## src/rtl/instruction_encoder_pkg.sv

```systemverilog
// Shared RV32I encoding constants: format selectors, error codes, opcodes,
// loader FSM states and the signed-immediate range helper.
package rv32_encoder_defs;

  localparam logic [2:0] FMT_R = 3'd0;
  localparam logic [2:0] FMT_I = 3'd1;
  localparam logic [2:0] FMT_S = 3'd2;
  localparam logic [2:0] FMT_B = 3'd3;
  localparam logic [2:0] FMT_U = 3'd4;
  localparam logic [2:0] FMT_J = 3'd5;

  localparam logic [1:0] ERR_NONE     = 2'b00;
  localparam logic [1:0] ERR_MISALIGN = 2'b01;
  localparam logic [1:0] ERR_RANGE    = 2'b10;
  localparam logic [1:0] ERR_FMT      = 2'b11;

  localparam logic [6:0] OP     = 7'b0110011;
  localparam logic [6:0] OP_IMM = 7'b0010011;
  localparam logic [6:0] STORE  = 7'b0100011;
  localparam logic [6:0] BRANCH = 7'b1100011;
  localparam logic [6:0] LUI    = 7'b0110111;
  localparam logic [6:0] AUIPC  = 7'b0010111;
  localparam logic [6:0] JAL    = 7'b1101111;

  typedef enum logic [1:0] {
    ST_IDLE  = 2'd0,
    ST_WRITE = 2'd1,
    ST_ERROR = 2'd2
  } state_e;

  // True when imm[31:msb] are all equal, i.e. the value is representable as a
  // signed immediate whose sign bit sits at position msb.
  function automatic logic imm_fits(input logic [31:0] imm, input int unsigned msb);
    logic [31:0] mask;
    mask = 32'hFFFF_FFFF << msb;
    return ((imm & mask) == mask) || ((imm & mask) == 32'h0);
  endfunction

endpackage

```

## src/rtl/instruction_encoder_packer.sv

```systemverilog
// Combinational RV32I field packer: places fields and immediate bits for the
// selected format and reports the first failing immediate/format check.
module instr_field_packer
  import rv32_encoder_defs::*;
(
  input  logic [2:0]  fmt_i,
  input  logic [6:0]  opcode_i,
  input  logic [2:0]  funct3_i,
  input  logic [6:0]  funct7_i,
  input  logic [4:0]  rs1_i,
  input  logic [4:0]  rs2_i,
  input  logic [4:0]  rd_i,
  input  logic [31:0] imm_i,
  output logic [31:0] word_o,
  output logic [1:0]  err_code_o,
  output logic        err_o
);

  // NOTE: every output of a combinational block gets a default first so that
  // no path through the case leaves it unassigned and infers a latch.
  always_comb begin
    word_o     = 32'h0;
    err_code_o = ERR_NONE;
    case (fmt_i)
      FMT_R: word_o = {funct7_i, rs2_i, rs1_i, funct3_i, rd_i, opcode_i};
      FMT_I: begin
        word_o = {imm_i[11:0], rs1_i, funct3_i, rd_i, opcode_i};
        if (!imm_fits(imm_i, 11)) err_code_o = ERR_RANGE;
      end
      FMT_S: begin
        word_o = {imm_i[11:5], rs2_i, rs1_i, funct3_i, imm_i[4:0], opcode_i};
        if (!imm_fits(imm_i, 11)) err_code_o = ERR_RANGE;
      end
      FMT_B: begin
        word_o = {imm_i[12], imm_i[10:5], rs2_i, rs1_i, funct3_i,
                  imm_i[4:1], imm_i[11], opcode_i};
        if (imm_i[0])                 err_code_o = ERR_MISALIGN;
        else if (!imm_fits(imm_i, 12)) err_code_o = ERR_RANGE;
      end
      FMT_U: begin
        word_o = {imm_i[31:12], rd_i, opcode_i};
        if (imm_i[11:0] != 12'h0) err_code_o = ERR_RANGE;
      end
      FMT_J: begin
        word_o = {imm_i[20], imm_i[10:1], imm_i[11], imm_i[19:12], rd_i, opcode_i};
        if (imm_i[0])                 err_code_o = ERR_MISALIGN;
        else if (!imm_fits(imm_i, 20)) err_code_o = ERR_RANGE;
      end
      default: err_code_o = ERR_FMT;
    endcase
    err_o = (err_code_o != ERR_NONE);
  end

endmodule

```

## src/rtl/instruction_encoder.sv

```systemverilog
// Program loader: accepts field-level instruction requests, encodes them and
// streams the words into instruction memory at a sequential write pointer.
module instruction_encoder
  import rv32_encoder_defs::*;
#(
  parameter int                    ADDR_WIDTH = 32,
  parameter logic [ADDR_WIDTH-1:0] BASE_ADDR  = '0,
  parameter int                    ADDR_STEP  = 4
) (
  input  logic                  clk,
  input  logic                  reset_n,
  input  logic                  addr_load,
  input  logic [ADDR_WIDTH-1:0] start_addr,
  input  logic                  req_valid,
  output logic                  req_ready,
  input  logic [2:0]            req_fmt,
  input  logic [6:0]            req_opcode,
  input  logic [2:0]            req_funct3,
  input  logic [6:0]            req_funct7,
  input  logic [4:0]            req_rs1,
  input  logic [4:0]            req_rs2,
  input  logic [4:0]            req_rd,
  input  logic [31:0]           req_imm,
  output logic                  mem_wr_valid,
  input  logic                  mem_wr_ready,
  output logic [ADDR_WIDTH-1:0] mem_wr_addr,
  output logic [31:0]           mem_wr_data,
  output logic                  err_valid,
  output logic [1:0]            err_code,
  output logic [15:0]           words_written,
  output logic                  busy
);

  state_e                state_q, state_d;
  logic [ADDR_WIDTH-1:0] ptr_q, ptr_d;
  logic [31:0]           data_q, data_d;
  logic [1:0]            code_q, code_d;
  logic [15:0]           count_q, count_d;
  logic                  armed_q;

  logic [31:0] pk_word;
  logic [1:0]  pk_code;
  logic        pk_err;

  instr_field_packer u_packer (
    .fmt_i      (req_fmt),
    .opcode_i   (req_opcode),
    .funct3_i   (req_funct3),
    .funct7_i   (req_funct7),
    .rs1_i      (req_rs1),
    .rs2_i      (req_rs2),
    .rd_i       (req_rd),
    .imm_i      (req_imm),
    .word_o     (pk_word),
    .err_code_o (pk_code),
    .err_o      (pk_err)
  );

  always_comb begin
    state_d   = state_q;
    ptr_d     = ptr_q;
    data_d    = data_q;
    code_d    = code_q;
    count_d   = count_q;
    req_ready = 1'b0;
    case (state_q)
      ST_IDLE: begin
        // armed_q keeps req_ready low until the first edge after reset release.
        if (armed_q) begin
          if (addr_load) begin
            ptr_d = start_addr;
          end else begin
            req_ready = 1'b1;
            if (req_valid) begin
              if (pk_err) begin
                code_d  = pk_code;
                state_d = ST_ERROR;
              end else begin
                data_d  = pk_word;
                state_d = ST_WRITE;
              end
            end
          end
        end
      end
      ST_WRITE: begin
        if (mem_wr_ready) begin
          ptr_d   = ptr_q + ADDR_WIDTH'(ADDR_STEP);
          count_d = (count_q == 16'hFFFF) ? count_q : count_q + 16'd1;
          state_d = ST_IDLE;
        end
      end
      ST_ERROR: state_d = ST_IDLE;
      default:  state_d = ST_IDLE;
    endcase
  end

  // NOTE: state registers use non-blocking assignments so every flop samples
  // the pre-edge values, independent of process evaluation order.
  always_ff @(posedge clk or negedge reset_n) begin
    if (!reset_n) begin
      state_q <= ST_IDLE;
      ptr_q   <= BASE_ADDR;
      data_q  <= 32'h0;
      code_q  <= ERR_NONE;
      count_q <= 16'h0;
      armed_q <= 1'b0;
    end else begin
      state_q <= state_d;
      ptr_q   <= ptr_d;
      data_q  <= data_d;
      code_q  <= code_d;
      count_q <= count_d;
      armed_q <= 1'b1;
    end
  end

  // The pointer only moves in IDLE, so the address is stable throughout WRITE.
  assign mem_wr_valid  = (state_q == ST_WRITE);
  assign mem_wr_addr   = ptr_q;
  assign mem_wr_data   = data_q;
  assign err_valid     = (state_q == ST_ERROR);
  assign err_code      = err_valid ? code_q : ERR_NONE;
  assign words_written = count_q;
  assign busy          = (state_q != ST_IDLE);

endmodule

```

## config.mk

```make
export PLATFORM = asap7
export DESIGN_NAME = instruction_encoder
export DESIGN_NICKNAME = d
export VERILOG_FILES = /design/src/rtl/instruction_encoder_pkg.sv /design/src/rtl/instruction_encoder_packer.sv /design/src/rtl/instruction_encoder.sv
export SDC_FILE = /design/constraint.sdc
export NUM_CORES = 1
export LEC_CHECK = 0
export BUFFER_PORTS_ARGS = -buffer_cell BUFx4_ASAP7_75t_R
export CORE_UTILIZATION = 40
export CORNER = BC
export DETAILED_ROUTE_END_ITERATION = 8
export PLACE_DENSITY_LB_ADDON = 0.2
export SKIP_LAST_GASP = 1
export SLEW_MARGIN = 20
export SYNTH_ARGS = -nofsm -noshare
export SYNTH_HDL_FRONTEND = slang
export SYNTH_SLANG_ARGS = --single-unit
export TNS_END_PERCENT = 20
```

## constraint.sdc

```tcl
# times in ps, capacitances in fF
create_clock -name clk -period 274 [get_ports clk]
set_input_delay 27.4 -clock clk [delete_from_list [all_inputs] [get_ports clk]]
set_output_delay 27.4 -clock clk [all_outputs]
set_load 3 [all_outputs]
```

==> results of run 1 <==
registers in the layout, indices dropped and copies added (netlist names):
register and cells:
armed_q 1, state_q 2, mem_wr_addr 32, words_written 16, code_q 2, mem_wr_data 32
repair_timing:
item	CTS	global route
endpoints found under the hold margin	14	10
gates resized for setup	0	1
endpoints found under the setup margin	0	1
hold buffers	14	3
path summary, 6_finish.rpt:
check                                from                end  slack [ps]  depth (start not counted)
max                        mem_wr_addr[2]    mem_wr_addr[31]          14                          6
min                               reset_n    mem_wr_data[14]          -4                          2
max reg2reg                mem_wr_addr[2]    mem_wr_addr[31]          14                          6
min reg2reg                mem_wr_data[9]     mem_wr_data[9]          40                          1
max in group asynchronous         reset_n  words_written[12]         195                          2
min in group clk            req_opcode[3]     mem_wr_data[3]           3                          3
kinds of logic (layout without fill, tap and decap cells):
family / Yosys count / in the layout / synth area share
AOI/OAI and AO/OA: 196 / 196 / 0.2913
xor gates and xnor gates: 13 / 13 / 0.02646
buffers and inverters: 130 / 340 / 0.08623
DFF: 85 / 85 / 0.4090
other: 1 / 86 / 0.0005551
and+or+nand+nor: 157 / 157 / 0.1865
cells in the mapped netlist:
cell and number:
NOR2x1 12, NAND3x1 1, AOI221x1 1, AOI22x1 38
OA22x2 5, AND3x1 30, OA21x2 22, OR4x1 23
OAI21x1 22, AND2x2 15, AND4x1 13, OR3x2 1
OR4x2 1, OA33x2 1, OR3x1 33, XNOR2x2 11
OR2x2 9, AND5x1 2, NOR3x1 2, INVx1 92
XOR2x2 2, BUFx2 38, AO21x1 48, DFFASRHQNx1 85
AO32x1 2, TIEHIx1 1, OR5x1 4, NAND2x1 11
OA211x2 4, AO22x1 20, OAI22x1 3, AO221x1 2
AOI21x1 28
area by class of cell:
| cell class | instances | area [µm²] | area share |
|---|---|---|---|
| tie cells | 86 | 3.762 | 0.03501 |
| well taps | 102 | 2.974 | 0.02768 |
| flip-flops and latches | 85 | 32.22 | 0.2999 |
| multi-input cells | 366 | 39.73 | 0.3697 |
| inverters | 92 | 4.039 | 0.03758 |
| repair buffers | 232 | 23.04 | 0.2144 |
| clock buffers | 10 | 1.152 | 0.01072 |
| clock inverters | 6 | 0.5395 | 0.005020 |
worst max-delay path: stages, from the launching register on:
cell         delay, ps
DFFASRHQNx1         54
OR4x2               37
OR5x1               37
OR3x2               33
OR4x1               38
OR4x1               28
OA211x2             27
cell usage in the layout, fill, tap and decap left out, drive strengths merged, types with 2 or more instances in the layout:
cell type | netlist | final
AOI22 | 38 | 38
OR3 | 34 | 34
AO21 | 48 | 48
AND2 | 15 | 15
NOR3 | 2 | 2
OAI21 | 22 | 22
OR5 | 4 | 4
OA22 | 5 | 5
AND5 | 2 | 2
NAND2 | 11 | 11
AO32 | 2 | 2
INV | 92 | 98
OR2 | 9 | 9
AND3 | 30 | 30
BUF | 38 | 242
OA21 | 22 | 22
NOR2 | 12 | 12
AND4 | 13 | 13
AO22 | 20 | 20
DFFASRHQN | 85 | 85
XOR2 | 2 | 2
AO221 | 2 | 2
AOI21 | 28 | 28
TIEHI | 1 | 86
OA211 | 4 | 4
OAI22 | 3 | 3
OR4 | 24 | 24
XNOR2 | 11 | 11
per-stage QoR:
step | hold slack, ps | power [mW]
finish | -3.892 | 1.766
global route | 0.5730 | 1.822
CTS | 0.7499 | 1.773
detailed placement | 39.34 | 1.476
global placement | 39.27 | 1.469
floorplan | 10.50 | 1.130
per-layer routing:
layer	vias to the layer above	GRT usage
M7	-	0
M3	475	0.1887
M5	0	0.04552
M2	3644	0.2067
M4	136	0.03508
M6	0	0
M1	2550	-
power groups by stage:
stage          sequential [mW]  clock (mW)  combinational, mW
3_5_place_dp             0.696           0              0.780
4_1_cts                  0.684       0.302              0.787
2_1_floorplan            0.686           0              0.444
6_report                 0.684       0.298              0.784
3_3_place_gp             0.693           0              0.776
5_1_grt                  0.692       0.313              0.816
==> results.toml, run 1 <==
[clock_tree]
cts_sinks = 85
clkTransAtPathRegs_ps = 22
postCtsSetupBuffers = 0
tritoncts = "built"
cts_made_buffers = 9
cts-root-buf = "BUFx4"
insertion_delay_ps = 49
cts_buffer_depth = 2
htreeDepth = 3

[placement]
place_congestion = 0.5987
dp.cells = 946
io_buffers = 189
dp_slack_ps = 20.35
place.detailed.hpwl_um = 1618
place_area_um2 = 104.5

[sta]
finalCritPeriodShare = 0.9485
max_freq_ghz = 3.848
worst_pin_slew_ps = 265.9
fin_skew_ps = 3.805
hold_violations = 5
relSlewSlack = 0.1690
rsz0062_at_grt = "no"
fin_crit_ps = 259.9
finalSetupViolCount = 0
finalMaxSlewViolations = 0
setup_slack_ps = 14.10
fin_hold_ws_ps = -3.892
setup-tns-final_ps = 0

[final_layout]
final_core_util = 0.5580
instances_no_fill = 979
postLayoutCellArea_um2 = 107.5
fill_cells = 1043
layout-drive-gt1-share = 0.3649
final_nets = 976
antenna_cells = 0
area_growth_pct = 36.38

[global_routing]
track_usage = 0.09675
grt_pass1_vias = 6608
overflow = 0
grt_max_degree = 86
grt_pass1_wl_um = 3266

[logic_synthesis]
synth_top_area_frac = 0.4090
avgSynthCellArea_um2 = 0.1354
synth_cell_type_count = 33
synth-seq-cells = 85
yosysWarnings = 1
seq_area_frac_synth = 0.4090
yosysTopAreaCell = "DFFASRHQNx1"
synthCells = 582
synthTopCellsByArea = "DFFASRHQNx1 (41%), AOI22x1 (7.0%), AO21x1 (5.3%)"
synth_area_um2 = 78.79

[run]
drv_cap = 0

[route]
route.detailed.drc = 0
detail_route.wl_per_cell_um = 2.102
wl_m4_um = 207
dr_wl_m3_um = 983
drtAntennaViolNets = 0
wl_um = 2058
num_vias = 6805
drtPass1Iterations = 4
top_layer_used = "M5"
drt_iter0_markers = 150
vias_per_cell = 6.951
wl_m2_um = 727

[setup_path]
endpoint_kind = "register"
timing_worst_setup_path_type = "reg -> reg"
worstPathArrival_ps = 304
required_ps = 318
crit_fanout = 7
startpoint_type = "register"

[status]
violations = "hold timing"
outcome = "complete, but fails checks"

[die]
start_util = 0.4091
die_w_um = 16.03
die_area_um2 = 257.1
die_h_um = 16.03
pin_count = 190
coreArea_um2 = 192.6
num_rows = 51

[pwr]
internal_power_mw = 1.104
power.leakage_nw = 58.12
max-vdd-ir-drop_uv = 3965
pwr-share-clk = 0.169
power.net_switching_mw = 0.6615
power.sequential.fraction = 0.388
sw_frac_of_total = 0.3746
p_comb_frac = 0.444
p_per_area_nw_per_um2 = 16430

[hold_path]
hp-class = "in -> async"
(Power assumes the default switching activity.)
==> run 2: changes to the inputs <==
Settings changed: CORE_UTILIZATION 40 to 53.
==> results.toml, run 2 (synthesis gave the netlist of run 1 again) <==
[status]
outcome = "completed"

[final_layout]
final_common_cell = "BUFx4"
fill_cells = 787
layout-drive-gt1-share = 0.3699
final_cell_mix = "BUFx4 (198), INVx1 (91), TIEHIx1 (86)"
area_growth_pct = 36.49
final_nets = 983
antenna_cells = 0

[hold_path]
hp-class = "in -> async"

[setup_path]
r2r-start = "mem_wr_addr[3]"
startpoint_type = "register"
endpoint_kind = "register"
worstPathArrival_ps = 313
regToRegEndpoint = "mem_wr_addr[31]"
r2r_setup_slack_ps = 7
timing_worst_setup_path_type = "reg -> reg"
required_ps = 320
worst-r2r-cell-count = 6
crit_fanout = 7

[global_routing]
track_usage = 0.1232
grt_max_degree = 86
grt_pass1_wl_um = 3175
grt_pass1_vias = 6691
overflow = 0

[die]
pin_count = 190
die_h_um = 14.19
die_area_um2 = 201.4
num_rows = 44
start_util = 0.5459
die_w_um = 14.19
coreArea_um2 = 144.3

[clock_tree]
clkTransAtPathRegs_ps = 21
htreeDepth = 3
tritoncts = "built"
cts_buffer_depth = 2
cts_made_buffers = 9
cts_sinks = 85
cts-root-buf = "BUFx4"
insertion_delay_ps = 50

[sta]
finalMaxSlewViolations = 0
rsz0062_at_grt = "no"
finalCritPeriodShare = 0.9742
setup_slack_ps = 7.083
setup-tns-final_ps = 0
fin_crit_ps = 266.9
hold_violations = 0
relSlewSlack = 0.3819
fin_skew_ps = 4.081
worst_pin_slew_ps = 197.8
max_freq_ghz = 3.746
finalSetupViolCount = 0

[route]
detail_route.wl_per_cell_um = 2.061
drtAntennaViolNets = 0
route.detailed.drc = 0
drtPass1Iterations = 4
drt_iter0_markers = 104
num_vias = 7001
wl_um = 2003
vias_per_cell = 7.203

[placement]
place_congestion = 0.6071
place.detailed.hpwl_um = 1573
io_buffers = 189
dp_slack_ps = 11.38

[pwr]
power.leakage_nw = 58.59
max-vdd-ir-drop_uv = 3775
p_per_area_nw_per_um2 = 16410

[run]
drv_cap = 0
-- run 2: changes by cell type in the layout (fill, tap and decap cells not counted), sizes merged --
cell / change
BUF: +7
-- run 2: critical path: stages (launching register included) --
cell         delay (ps)
DFFASRHQNx1          51
OR4x2                44
OR5x1                38
OR3x2                33
OR4x1                38
OR4x1                29
OA211x2              28
-- run 2: layout make-up --
| type | instances | area (µm²) | area share |
|---|---|---|---|
| multi-input cells | 366 | 39.73 | 0.3694 |
| flip-flops and latches | 85 | 32.22 | 0.2996 |
| repair buffers | 239 | 23.55 | 0.2190 |
| inverters | 92 | 4.039 | 0.03755 |
| tie cells | 86 | 3.762 | 0.03498 |
| well taps | 88 | 2.566 | 0.02386 |
| clock buffers | 10 | 1.152 | 0.01071 |
| clock inverters | 6 | 0.5249 | 0.004881 |
-- run 2: routing by layer --
metal / up-vias / GRT usage / wire [µm]
M4: 127 / 0.04611 / 273
M6: 0 / 0 / 0
M7: - / 0 / 0
M1: 2564 / - / -
M2: 3724 / 0.2596 / 626
M5: 0 / 0.05501 / 122
M3: 586 / 0.2454 / 981
-- run 2: power by group --
group	internal (mW)	switching, mW
Combinational	0.410	0.373
Clock	0.118	0.179
Sequential	0.577	0.109
-- run 2: how the worst max path moves through the flow --
| stage | start | endpoint | slack, ps |
|---|---|---|---|
| after floorplan | mem_wr_addr[2] | mem_wr_addr[31] | 23 |
| after global placement | mem_wr_addr[5] | mem_wr_addr[31] | 17 |
| after detailed placement | mem_wr_addr[5] | mem_wr_addr[31] | 11 |
| after CTS | state_q[1] | mem_wr_valid | 8 |
| after global routing | mem_wr_addr[5] | mem_wr_addr[31] | 4 |
| final | mem_wr_addr[3] | mem_wr_addr[31] | 7 |
-- run 2: repair_timing --
item	CTS	global route
endpoints found under the hold margin	13	5
endpoints found under the setup margin	0	1
setup buffers	0	0
resized for setup	0	1
hold buffers	14	2
-- run 2: per-stage QoR --
stage / hold slack [ps] / power [mW] / instances / instance area (µm²) / util
CTS: 1.142 / 1.769 / 970 / 107.4 / 0.7439
floorplan: 10.50 / 1.130 / 667 / 82.51 / -
global route: 0.3001 / 1.821 / 972 / 107.5 / 0.7451
detailed placement: 39.62 / 1.476 / 940 / 104.7 / 0.7253
finish: 1.751 / 1.765 / 972 / 107.5 / 0.7451
global placement: 39.23 / 1.465 / 940 / 104.7 / 0.7253
==> run 3: changes to the inputs <==
Settings changed: ABC_AREA from default to 1, CORE_UTILIZATION 53 to 55.
==> results.toml, run 3 <==
[final_layout]
layout-drive-gt1-share = 0.3199
postLayoutCellArea_um2 = 121.8
final_nets = 1115
final_core_util = 0.7220
area_growth_pct = 29.87
instances_no_fill = 1112
final_common_cell = "BUFx4"
final_cell_mix = "BUFx4 (198), INVx1 (114), TIEHIx1 (86)"
antenna_cells = 0

[clock_tree]
cts_buffer_depth = 2
clkTransAtPathRegs_ps = 22
cts_resized = 0
postCtsSetupBuffers = 0
htreeDepth = 3
insertion_delay_ps = 50
cts_sinks = 85
cts-root-buf = "BUFx4"
tritoncts = "built"
cts_made_buffers = 9

[sta]
finalMaxSlewViolations = 0
fin_hold_ws_ps = -6.469
rsz0062_at_grt = "no"
fin_skew_ps = 4.328
setup_slack_ps = 23.89
fin_crit_ps = 250.1
worst_pin_slew_ps = 232.0
relSlewSlack = 0.2749
hold_violations = 5
finalSetupViolCount = 0
finalCritPeriodShare = 0.9128
setup-tns-final_ps = 0
max_freq_ghz = 3.998

[global_routing]
grt_pass1_wl_um = 3299
grt_max_degree = 86
grt_pass1_vias = 7143
overflow = 0
track_usage = 0.1112

[logic_synthesis]
synth_common_cells = "INVx1 (114), DFFASRHQNx1 (85), NOR2x1 (84)"
yosysTopAreaCell = "DFFASRHQNx1"
synth_xor_area_frac = 0.01710
yosysWarnings = 1
ys.flop_type = "DFFASRHQNx1"
synthTopCellsByArea = "DFFASRHQNx1 (34%), NOR2x1 (7.8%), AOI21x1 (6.5%)"
avgSynthCellArea_um2 = 0.1304
seq_area_frac_synth = 0.3436
synth-seq-cells = 85
synth_most_common_cell = "INVx1"
synthAdderAreaFrac = 0
synth-simple-area-share = 0.3110
synth_area_um2 = 93.76
async_flop_share = 1.000
synth_compound_area_frac = 0.2353
synthCells = 719
synth_cell_type_count = 39
synth_comb_area_leader = "simple AND/OR/NAND/NOR gates"
synth_top_area_frac = 0.3436

[setup_path]
path_cells = "INVx1, NOR2x1, BUFx3, BUFx4"
timing_worst_setup_path_type = "reg -> out"
worstPathArrival_ps = 223
slowest_delay_ps = 53
path_buf_inv = 3
r2r_setup_slack_ps = 34
worst-r2r-cell-count = 9
regToRegEndpoint = "mem_wr_addr[20]"
critPathTopFamily = "buffers and inverters"
worst_path_max_delay_cell = "DFFASRHQNx1"
endpoint_kind = "output pin"
r2r-start = "mem_wr_addr[3]"
startpoint_type = "register"
crit_fanout = 30
required_ps = 247

[route]
drtAntennaViolNets = 0
detail_route.wl_per_cell_um = 1.829
drt_iter0_markers = 162
wl_um = 2034
vias_per_cell = 6.615
drtPass1Iterations = 4
route.detailed.drc = 0
num_vias = 7356

[status]
outcome = "complete, but fails checks"
violations = "hold timing"

[pwr]
power.leakage_nw = 62.73
max-vdd-ir-drop_uv = 4812
power.total_mw = 1.968
p_per_area_nw_per_um2 = 16160

[die]
start_util = 0.5559
num_rows = 48
pin_count = 190
die_w_um = 15.06
coreArea_um2 = 168.7
die_h_um = 15.06
die_area_um2 = 226.7

[placement]
place_congestion = 0.5841
dp.cells = 1075
place_area_um2 = 118.2
dp_slack_ps = 36.79
io_buffers = 189
place.detailed.hpwl_um = 1609

[run]
drv_cap = 0

[hold_path]
hp-class = "in -> async"
[run 3: kinds of logic (layout without fill, tap and decap cells)]
logic type	Yosys count	count (layout)
xor gates and xnor gates	10	10
and+or+nand+nor	275	275
other	1	86
buffers and inverters	155	367
AOI/OAI and AO/OA	193	193
DFF	85	85
[run 3: area by class of cell]
type	instances	area, µm²
Fill cell	942	46.89
Clock buffer	11	1.327
Clock inverter	5	0.6853
Tap cell	96	2.799
Sequential cell	85	32.22
Timing Repair Buffer	224	22.39
Multi-Input combinational cell	478	52.82
Inverter	127	5.759
Tie cell	86	3.762
[run 3: timing repair]
action	4_1_cts	5_1_grt
hold buffers	20	1
hold endpoints to repair	19	5
setup endpoints to repair	0	0
[run 3: report_power, final]
part / internal [mW] / switching, mW
Sequential: 0.587 / 0.0933
Combinational: 0.451 / 0.527
Clock: 0.133 / 0.178
Total: 1.17 / 0.798
[run 3: layer usage]
metal / vias up / track usage / wire [µm]
M7: - / 0 / 0
M5: 0 / 0.03587 / 88
M6: 0 / 0 / 0
M4: 106 / 0.03915 / 244
M1: 2852 / - / -
M3: 538 / 0.2291 / 1006
M2: 3860 / 0.2390 / 695
[run 3: worst reg2reg max path, stage by stage (launching register included)]
cell	delay, ps
DFFASRHQNx1	56
NOR2x1	21
NAND3x1	17
NOR2x1	26
NAND3x2	27
NOR2x1	15
NAND2x1	20
XOR2x2	29
NOR2x1	8
OAI21x1	11
[run 3: worst max-delay path by stage]
| stage | startpoint | cells past startpoint | slack (ps) | to |
|---|---|---|---|---|
| after global routing | state_q[1] | 4 | 19 | mem_wr_valid |
| after floorplan | mem_wr_addr[3] | 9 | 50 | mem_wr_addr[20] |
| after CTS | state_q[1] | 4 | 33 | mem_wr_valid |
| final | state_q[1] | 4 | 24 | mem_wr_valid |
| after detailed placement | mem_wr_addr[3] | 9 | 37 | mem_wr_addr[20] |
| after global placement | mem_wr_addr[3] | 9 | 41 | mem_wr_addr[20] |
